==> src/rtl/rns_eac_reduce_6.sv <==
// rns_eac_reduce_6: two-stage handshaked end-around-carry reduction of {cout,sum} mod 2^W-1.
// Define RNS_ZERO_NORM_EN to store an all-ones residue as 0 (unique zero representation).
module rns_eac_reduce_6 #(
    parameter int W = 6
) (
    input  logic         clk,
    input  logic         rst,
    input  logic         in_valid,
    output logic         in_ready,
    input  logic         in_cout,
    input  logic [W-1:0] in_sum,
    output logic         out_valid,
    input  logic         out_ready,
    output logic [W-1:0] out_res,
    input  logic         clr_cnt,
    output logic [7:0]   eac_cnt
);
    logic         s1_v, s2_v, s1_c, s2_load, in_xfer, out_xfer;
    logic [W-1:0] s1_s, r, rn;
    logic [W:0]   t;
    assign s2_load   = s1_v && (!s2_v || out_ready);
    assign in_ready  = !s1_v || s2_load;
    assign in_xfer   = in_valid && in_ready;
    assign out_xfer  = s2_v && out_ready;
    assign out_valid = s2_v;
    // the second add cannot carry again: t[W] set implies t[W-1:0] is zero
    assign t = {1'b0, s1_s} + {{W{1'b0}}, s1_c};
    assign r = t[W-1:0] + {{(W-1){1'b0}}, t[W]};
`ifdef RNS_ZERO_NORM_EN
    assign rn = &r ? '0 : r;
`else
    assign rn = r;
`endif
    always_ff @(posedge clk) begin
        if (rst) begin
            s1_v    <= 1'b0;
            s2_v    <= 1'b0;
            s1_c    <= 1'b0;
            s1_s    <= '0;
            out_res <= '0;
            eac_cnt <= '0;
        end else begin
            if (in_xfer) begin
                s1_c <= in_cout;
                s1_s <= in_sum;
            end
            if (s2_load) out_res <= rn;
            s1_v    <= in_xfer ? 1'b1 : (s2_load ? 1'b0 : s1_v);
            s2_v    <= s2_load ? 1'b1 : (out_xfer ? 1'b0 : s2_v);
            eac_cnt <= clr_cnt ? 8'd0
                     : (in_xfer && in_cout && eac_cnt != 8'hff) ? eac_cnt + 8'd1 : eac_cnt;
        end
    end
endmodule

==> config.mk <==
export PLATFORM = asap7
export DESIGN_NAME = rns_eac_reduce_6
export DESIGN_NICKNAME = d
export VERILOG_FILES = /design/src/rtl/rns_eac_reduce_6.sv
export SDC_FILE = /design/constraint.sdc
export NUM_CORES = 1
export LEC_CHECK = 0
export BUFFER_PORTS_ARGS = -buffer_cell BUFx4_ASAP7_75t_R
export CAP_MARGIN = 30
export CORE_ASPECT_RATIO = 0.8
export CORE_MARGIN = 1
export CORE_UTILIZATION = 48
export CORNER = TC
export DETAILED_ROUTE_END_ITERATION = 10
export PLACE_DENSITY = 0.78
export SLEW_MARGIN = 20
export SYNTH_ARGS = -nofsm -noshare
export SYNTH_HDL_FRONTEND = slang
export SYNTH_SLANG_ARGS = --single-unit
==> constraint.sdc <==
# times in ps, capacitances in fF
create_clock -name clk -period 199 [get_ports clk]
set_input_delay 0 -clock clk [delete_from_list [all_inputs] [get_ports clk]]
set_output_delay 0 -clock clk [all_outputs]
set_load 0.5 [all_outputs]
**Yosys cells after proc, flatten, opt, wreduce, memory -nomap -nowiden**

Cells that the tools add are included.

- RAM bits: 0
- Word-level logic and storage cells: 26
- Memories: 0
- Output and inout bits: 16
- Bits of input ports: 12
- ROM bits: 0
- Latch bits: 0
- Register bits after elaboration: 23

- Divide/modulo/power cells: 0
- Add/sub/neg operators: 3
- Shifts and indexed selects: 0
- $lt $le $gt $ge: 0
- Eq/ne operators: 1
- Reduce and logical (&&, ||, !) cells: 12
- $mul: 0
- Bitwise logic cells: 0
- Mux-type cells: 4

Operators with widths:

| operator | number |
|---|---|
| 8-bit by 1-bit adder with 8-bit output (second input constant) | 1 |
| 8-bit inequality test (second input constant) | 1 |
| 6-bit by 1-bit adder with 7-bit output | 1 |
| 6-bit by 1-bit adder with 6-bit output | 1 |
| 1-bit logical AND | 5 |
| 1-bit two-way mux | 4 |
| 2-bit nonzero test | 2 |
| 1-bit zero test | 2 |
| 1-bit logical OR | 2 |
| 2-bit OR reduction | 1 |

**Depth between registers and ports, before layout**

Gate-level depths: netlist of run 1.

- Depth after elaboration: 7
- Mapped depth: 6
- Depth with buffers taken out: 4

**Least setup slack after synthesis of run 1**

Ideal clock, no wire load.

- Kind: reg-to-reg
- Start point: register eac_cnt[0]
- End point: register eac_cnt[5]
- Stages on the path, launching flop included: 6
- Period minus slack after synthesis: 229.4 ps
- Path buffers: 1
- Slack: -30.4 ps
- Library setup time: 21.1 ps
- Data required time: 177.9 ps
- Data arrival time: 208.3 ps
- Cell sequence: DFFHQNx1 OR4x1 OA211x2 BUFx6f AO221x1 AOI21x1

- Cells in the longest elaborated chain, start to end: 2
- Elaborated cells between the ends (all ways): 3
- Classes of those cells: add/sub: 1; eq/ne: 1; reduce/logical: 1

RTL lines:

| item | RTL line | RTL |
|---|---|---|
| start: declaration | 16 | `output logic [7:0] eac_cnt` |
| start signal: assignment | 50 | `eac_cnt <= clr_cnt ? 8'd0` |
| branches (longest 2 deep; another with 8-bit by 1-bit adder with 8-bit output) | n/a |  |

Parallel ways; which one is timed is not known.
A chain may end at the register's enable or synchronous reset.

**Final worst setup path of run 1**

Same ends and word-level chain as after synthesis.

==> results.ini, run 1 <==
[run_status]
status = finished with violations
violations = setup timing

[synth]
synth_cells = 124
yosys_warnings = 1
synth.distinct_cells = 27
ys_seq_area_frac = 0.4170
syn_area_um2 = 16.08
synthArstFlopShare = 0
avgSynthCellArea_um2 = 0.1297
synth_flop_cell = DFFHQNx1
synth_nets = 136
yosys_register_bits = 23

[place]
place.gp.congestion = 0.4913
dpl.hpwl_um = 236.9
place_ws_ps = -26.71
io_buffers = 27
dpl.cell_count = 200

[timing]
relSlewSlack = 0.8226
max_freq_mhz = 4598
clock_skew_ps = 4.424
worst_pin_slew_ps = 56.76
postLayoutSetupSlackWorst_ps = -18.51
rsz0062_at_grt = true
drv_slew = 0
setup_viol_count_final = 16
hold_viol_final = 0
final.min_clock_period_ps = 217.5
period_share = 1.093

[finish]
final_common_cell = BUFx3
fin_nets = 207
syn_to_final_growth_pct = 50.04
drive_gt1_frac = 0.5361
n_antenna_cell = 0
fin_cells = 230
final_cell_mix = 28 x BUFx3, 26 x BUFx4, 23 x DFFHQNx1

[clocking]
path_clk_slew_ps = 40
root_buffer = BUFx2
cts_tree = done
cts_max_level = 1
clock-sinks = 23
insertion_delay_ps = 49
cts_made_buffers = 3
clock_path_buffers = 2

[drt]
firstDrtPassIters = 2
highest_layer = M5
m4WireLength_um = 34
drt-wirelength-per-cell_um = 1.513
postRouteAntennaNets = 0
drc = 0
routed_wirelength_um = 348
num_vias = 1403
dr_wl_m3_um = 157
drt-initial-drc-count = 28
wl_m2_um = 142
via_per_inst = 6.100

[worst_setup_path]
timing.rr.end = eac_cnt[5]
worstSetupEndpointType = flip-flop
cp.arrival_ps = 258
r2r_slack_ps = -19
start_kind = flip-flop
worstReg2RegStart = eac_cnt[0]
worstRegToRegCells = 4
required_ps = 240
path_max_fanout = 5
path_class = reg -> reg

[floorplan]
start_util = 0.5150
rows = 18
die_w_um = 8.471
coreArea_um2 = 31.23
ios = 28
chipHeight_um = 7.177
dieArea_um2 = 60.80

[hold_path]
hold_class = in -> reg
holdPathStages = 3
min_to = s1_s[4]
hp-start = in_sum[4]

[flow_run]
max_cap_violations = 0

[power_and_ir_drop]
powerDensity_nw_per_um2 = 10770
max-vdd-ir-drop_v = 0.003908
p_leak_uw = 0.02468

[global_routing]
grt_pass1_wl_um = 541
grt_pass1_vias = 1244
grt_max_degree = 13
overflow = 0
grtUsageTotal = 0.07060

-- how the worst max path moves through the flow --
| stage | start | endpoint | slack, ps |
|---|---|---|---|
| 2_1_floorplan | eac_cnt[0] | eac_cnt[5] | -30 |
| 3_3_place_gp | eac_cnt[3] | eac_cnt[5] | -22 |
| 3_5_place_dp | eac_cnt[3] | eac_cnt[5] | -27 |
| 4_1_cts | eac_cnt[0] | eac_cnt[5] | -18 |
| 5_1_grt | eac_cnt[0] | eac_cnt[5] | -23 |
| 6_report | eac_cnt[0] | eac_cnt[5] | -19 |
-- synth_stat cells, types with 3 or more instances --
| library cell | number | area [um^2] |
|---|---|---|
| DFFHQNx1 | 23 | 6.707 |
| NOR2x1 | 5 | 0.4374 |
| INVx1 | 19 | 0.8311 |
| NAND2x1 | 13 | 1.137 |
| OA211x2 | 7 | 0.8165 |
| OA21x2 | 5 | 0.5103 |
| OR4x1 | 4 | 0.4082 |
| AO21x1 | 3 | 0.2624 |
| OR3x1 | 5 | 0.4374 |
| AND2x2 | 4 | 0.3499 |
| AND3x1 | 10 | 0.8748 |
| AOI21x1 | 4 | 0.4666 |
-- where the power goes --
| group | leakage (uW) | total (uW) | switching (uW) | internal (uW) |
|---|---|---|---|---|
| combinational | 0.0193 | 51.5 | 21.1 | 30.4 |
| clock | 0.000273 | 62.4 | 41.9 | 20.6 |
| sequential | 0.00512 | 146 | 4.11 | 142 |
| total | 0.0247 | 260 | 67.1 | 193 |
-- final cells by class --
class,count,area [um^2]
inverters,19,0.8602
clock buffers,4,0.2916
well taps,36,1.050
fillers,141,7.100
multi-input cells,78,8.806
repair buffers,70,6.415
flip-flops and latches,23,6.707
-- per-stage QoR --
| step | utilization | hold slack (ps) | setup TNS [ps] | cell area [um^2] | total power, uW |
|---|---|---|---|---|---|
| after global placement | 0.6723 | 25.95 | -126.5 | 21.00 | 192.4 |
| after CTS | 0.7400 | 1.303 | -165.6 | 23.11 | 255.1 |
| after detailed placement | 0.6723 | 26.04 | -169.4 | 21.00 | 192.9 |
| after global routing | 0.7726 | 0.3867 | -227.0 | 24.13 | 265.4 |
| final | 0.7726 | 1.288 | -139.2 | 24.13 | 259.8 |
| after floorplan | - | 5.132 | -208.0 | 16.14 | 178.1 |
-- worst max-delay path, stage by stage (launching register included) --
cell and delay [ps]:
DFFHQNx1 61, OR4x1 51, OA211x2 47, AO221x1 37, AOI21x1 13
-- cells by family (layout without fill, tap and decap cells) --
family / after synthesis / after routing / synth area share
xor gates and xnor gates: 3 / 3 / 0.03083
AOI/OAI and AO/OA: 27 / 28 / 0.2013
and+or+nand+nor: 47 / 47 / 0.2702
DFF: 23 / 23 / 0.4170
buffers and inverters: 24 / 93 / 0.08069
-- timing repair --
item	CTS	global route
hold buffers	12	2
setup buffers	7	5
cloned	1	0
gates resized for setup	5	7
endpoints found under the setup margin	18	21
hold endpoints to repair	17	2
pin swaps	14	24
-- flip-flops by register name (all words and copies together) (netlist names) --
register / flops
out_res: 6
s1_c: 1
s1_s: 6
out_valid: 1
eac_cnt: 8
s1_v: 1
-- routing by layer --
metal	track usage	vias to the layer above
M1	-	565
M5	0.01927	0
M4	0.03086	20
M3	0.1249	84
M2	0.1728	734
M6	0	0
M7	0	-
No activity file was read; power rests on OpenSTA's default activity.
==> run 2, diff against run 1 <==
ABC_AREA = 1   (was unset)
CORE_UTILIZATION = 49   (was 48)
==> results.ini, run 2 <==
[run_status]
status = finished with violations
violations = setup timing

[place]
dpl.cell_count = 228
io_buffers = 27
place.gp.congestion = 0.4901
place_ws_ps = -0.4366
dpl.hpwl_um = 268.6
placed_cell_area_um2 = 23.75

[worst_setup_path]
crit_family = flip-flops
start_kind = flip-flop
required_ps = 237
critPathBufInv = 1
cpMaxStageDelayCell = DFFHQNx1
crit_top_cell = AOI21x1
worstSetupEndpointType = flip-flop
crit_path_max_incr_delay_ps = 69
path_class = reg -> reg
path_max_fanout = 10
cp.arrival_ps = 241
path_cells = NOR2x2 -> AOI21x1 -> INVx2 -> AOI21x1 -> OA21x2

[finish]
fin_cells = 253
fin_nets = 228
largestRegisters = eac_cnt: 8 flops, out_res: 6 flops, s1_s: 6 flops
regMostFlops = eac_cnt
drive_gt1_frac = 0.5395
design_area_um2 = 25.97
final_cell_mix = 26 x BUFx4, 23 x DFFHQNx1, 22 x INVx1, 22 x BUFx2, 21 x BUFx3
final_common_cell = BUFx4
n_antenna_cell = 0
largest_reg_flops = 8
syn_to_final_growth_pct = 43.28

[drt]
firstDrtPassIters = 4
drt-initial-drc-count = 23
drc = 0
num_vias = 1427
routed_wirelength_um = 337
drt-wirelength-per-cell_um = 1.332
postRouteAntennaNets = 0
via_per_inst = 5.640

[synth]
synth_fa_ha_area_frac = 0
yosys_warnings = 1
synth-xor-area-share = 0.07080
synth_flop_cell = DFFHQNx1
synth_area_leaders = DFFHQNx1 37%, AOI21x1 10%, OA21x2 10%
synthArstFlopShare = 0
synth_top_cell_by_area = DFFHQNx1
synthSimpleGateAreaFrac = 0.1899
synth.top_cells.by_count = 23 x DFFHQNx1, 23 x INVx1, 18 x OA21x2, 16 x AOI21x1, 13 x NAND2x1
synth.top_cell.area_share = 0.3701
synth_compound_area_frac = 0.2904
synth.distinct_cells = 18
ys_seq_area_frac = 0.3701
avgSynthCellArea_um2 = 0.1267
synth_nets = 155
synth_cells = 143
syn_area_um2 = 18.12
synth_comb_area_leader = compound AO/OA/AOI/OAI gates
yosys_register_bits = 23

[timing]
postLayoutSetupSlackWorst_ps = -3.283
relSlewSlack = 0.8175
finalSetupTns_ps = -16.49
setup_viol_count_final = 13
clock_skew_ps = 5.371
period_share = 1.016
hold_viol_final = 0
max_freq_mhz = 4944
worst_pin_slew_ps = 58.39
rsz0062_at_grt = true
drv_slew = 0
final.min_clock_period_ps = 202.3

[clocking]
insertion_delay_ps = 50
clock-sinks = 23
cts_max_level = 1
path_clk_slew_ps = 41
root_buffer = BUFx2
cts_made_buffers = 3
cts_tree = done
clock_path_buffers = 2

[floorplan]
dieArea_um2 = 65.46
die_w_um = 8.799
rows = 19
chipHeight_um = 7.439
start_util = 0.5234
coreArea_um2 = 34.63
ios = 28

[global_routing]
overflow = 0
grtUsageTotal = 0.06849
grt_max_degree = 14
grt_pass1_wl_um = 590
grt_pass1_vias = 1356

[power_and_ir_drop]
powerDensity_nw_per_um2 = 11090
max-vdd-ir-drop_v = 0.003180
power.total_uw = 287.9
p_leak_uw = 0.02564

[hold_path]
hold_class = in -> reg

[flow_run]
max_cap_violations = 0

==> run 2: changes by cell type after synthesis, sizes merged, moves of 6 or more <==
| cell | delta |
|---|---|
| AND3 | -10 |
| AOI21 | +12 |
| INV | +10 |
| NOR2 | +12 |
| OA21 | +13 |
| OA211 | -7 |
| OAI21 | +6 |
| XOR2 | +7 |
==> run 2: worst min-delay path: stages <==
cell and delay (ps):
BUFx2 13, BUFx4 23, NOR2x1 18, OAI21x1 12, NOR2x2 8
==> run 2: final timing paths <==
kind / from / end / slack, ps / depth (start not counted)
worst max-delay path: out_valid / s1_s[3] / -3 / 5
worst min-delay path: rst / eac_cnt[5] / 4 / 5
worst max register to register: out_valid / s1_s[3] / -3 / 5
worst min register to register: out_res[0] / out_res[0] / 68 / 2
==> run 2: cells by family (layout without fill, tap and decap cells) <==
family	after synthesis	after routing
AO/OA/AOI/OAI	48	48
AND/OR/NAND/NOR	34	34
buffers and inverters	30	102
flip-flops	23	23
XOR/XNOR	8	8
==> run 2: metrics by stage <==
step | utilization | hold WS [ps]
after floorplan | - | 10.78
after global placement | 0.6859 | 29.04
after detailed placement | 0.6859 | 29.28
after CTS | 0.7457 | 3.521
after global routing | 0.7499 | 3.841
final | 0.7499 | 4.215
==> run 2: final cells by class <==
| type | instances | area (um^2) |
|---|---|---|
| Clock buffer | 4 | 0.4228 |
| Fill cell | 160 | 8.661 |
| Inverter | 29 | 1.371 |
| Multi-Input combinational cell | 90 | 10.05 |
| Sequential cell | 23 | 6.707 |
| Tap cell | 38 | 1.108 |
| Timing Repair Buffer | 69 | 6.313 |
==> run 2: layer usage <==
metal  vias to the layer above  track usage  share of wire  wire (um)
M7                           -            0              0          0
M6                           0            0              0          0
M5                           0      0.01693          0.027          9
M4                          15      0.03076           0.10         35
M3                          74       0.1307           0.44        149
M2                         746       0.1562           0.42        141
M1                         592            -              -          -
==> run 2: timing repair <==
item | CTS | global route
setup buffers | 1 | 1
hold buffers | 19 | 0
resized for setup | 5 | 2
endpoints found under the setup margin | 5 | 17
pin swaps | 8 | 5
hold endpoints to repair | 17 | 0
==> run 2: report_power, final <==
part | internal [uW] | leakage (uW) | switching [uW]
Clock | 36.6 | 0.000512 | 42.4
Sequential | 143 | 0.00514 | 4.88
Combinational | 35.4 | 0.0200 | 26.0
Total | 215 | 0.0256 | 73.2
==> run 3, diff against run 2 <==
CORE_UTILIZATION = 55   (was 49)
PLACE_DENSITY = 0.83   (was 0.78)
clock period = 200 ps   (was 199 ps; I/O delays follow)
==> results.ini, run 3 (synthesized netlist as in run 2, its figures left out) <==
[timing]
final.min_clock_period_ps = 202.1
period_share = 1.010
drv_slew = 0
finalSetupTns_ps = -4.361
clock_skew_ps = 3.984
rsz0062_at_grt = true
max_freq_mhz = 4949
hold_viol_final = 0
setup_viol_count_final = 5
relSlewSlack = 0.8191
worst_pin_slew_ps = 57.88
postLayoutSetupSlackWorst_ps = -2.074
holdWs_ps = 1.723

[drt]
via_per_inst = 5.466
postRouteAntennaNets = 0
drt-wirelength-per-cell_um = 1.305
routed_wirelength_um = 325
drt-initial-drc-count = 18
drc = 0
num_vias = 1361
firstDrtPassIters = 2

[worst_setup_path]
required_ps = 236
critPathBufInv = 0
crit_top_cell = NOR2x2
cpMaxStageDelayCell = DFFHQNx1
start_kind = flip-flop
path_cells = NOR2x2 -> AOI21x1 -> NAND2x2 -> NOR2x2 -> AOI21x1 -> NOR2x2
path_max_fanout = 6
cp.arrival_ps = 239
worstSetupEndpointType = flip-flop
crit_family = simple AND/OR/NAND/NOR gates
path_class = reg -> reg
crit_path_max_incr_delay_ps = 69

[clocking]
clock_path_buffers = 2
path_clk_slew_ps = 38
cts_max_level = 1
cts_tree = done
clock-sinks = 23
insertion_delay_ps = 48
root_buffer = BUFx2
cts_made_buffers = 3

[finish]
register_area_um2 = 6.707
drive_gt1_frac = 0.5352
regMostFlops = eac_cnt
syn_to_final_growth_pct = 41.43
multiInputGateArea_um2 = 10.05
final_cell_mix = 26 x BUFx4, 23 x DFFHQNx1, 22 x INVx1, 22 x BUFx2, 20 x BUFx3
largest_reg_flops = 8
final_common_cell = BUFx4
fin_nets = 226
n_antenna_cell = 0
fillerInstances = 148
largestRegisters = eac_cnt: 8 flops, out_res: 6 flops, s1_s: 6 flops

[floorplan]
start_util = 0.5852
ios = 28
dieArea_um2 = 60.05
coreArea_um2 = 30.97
chipHeight_um = 7.134
rows = 18
die_w_um = 8.417

[place]
place.gp.congestion = 0.4801
io_buffers = 27
place_ws_ps = -2.223
dpl.hpwl_um = 255.8

[global_routing]
grt_pass1_wl_um = 555
grt_pass1_vias = 1337
grtUsageTotal = 0.07265
grt_max_degree = 13
overflow = 0

[flow_run]
max_cap_violations = 0

[run_status]
status = finished with violations
violations = setup timing

[power_and_ir_drop]
powerDensity_nw_per_um2 = 10440
p_leak_uw = 0.02516
max-vdd-ir-drop_v = 0.002961

[hold_path]
hold_class = in -> reg

-- run 3: changes by cell type in the layout (fill, tap and decap cells not counted) --
cell / delta
BUFx3: -1
INVx2: -1
INVx3: +1
BUFx10: -1
-- run 3: final timing paths --
path | end | cells past startpoint | slack [ps] | start
max reg2reg | eac_cnt[2] | 6 | -2 | out_valid
min | eac_cnt[5] | 5 | 2 | clr_cnt
min reg2reg | out_res[4] | 2 | 66 | out_res[4]
max | eac_cnt[2] | 6 | -2 | out_valid
-- run 3: metal layers --
layer / vias up / share of wire / track usage / wire length, um
M7: - / 0 / 0 / 0
M5: 0 / 0.034 / 0.01705 / 11
M2: 690 / 0.39 / 0.1653 / 127
M6: 0 / 0 / 0 / 0
M3: 68 / 0.47 / 0.1418 / 153
M1: 588 / - / - / -
M4: 15 / 0.098 / 0.03114 / 32
-- run 3: per-stage QoR --
| step | instance area, um^2 | total power [uW] | util | instances |
|---|---|---|---|---|
| floorplan | 18.12 | 185.2 | - | 143 |
| global placement | 23.52 | 204.8 | 0.7594 | 224 |
| detailed placement | 23.52 | 205.8 | 0.7594 | 224 |
| CTS | 25.35 | 267.7 | 0.8187 | 247 |
| global route | 25.63 | 275.4 | 0.8277 | 249 |
| finish | 25.63 | 267.7 | 0.8277 | 249 |
-- run 3: cell type report --
type / count / share of cell area
Tap cell: 36 / 0.04096
Inverter: 29 / 0.05404
Timing Repair Buffer: 67 / 0.2400
Multi-Input combinational cell: 90 / 0.3919
Sequential cell: 23 / 0.2617
Clock buffer: 4 / 0.01138
-- run 3: report_power, final --
group	internal [uW]	total [uW]	leakage, uW	switching [uW]
Combinational	34.9	60.6	0.0197	25.7
Clock	20.5	60.4	0.000273	39.9
Sequential	142	147	0.00514	4.77
Total	197	268	0.0252	70.4
-- run 3: timing repair --
| action | in CTS | in global routing |
|---|---|---|
| hold endpoints to repair | 17 | 0 |
| hold buffers | 18 | 0 |
| setup endpoints to repair | 11 | 17 |
| resized for setup | 4 | 4 |
| setup buffers | 1 | 2 |
| pin swaps | 4 | 9 |
-- run 3: worst reg2reg max path, stage by stage (launching register included) --
cell and delay, ps:
DFFHQNx1 69, NOR2x2 18, AOI21x1 29, NAND2x2 18
NOR2x2 25, AOI21x1 20, NOR2x2 12
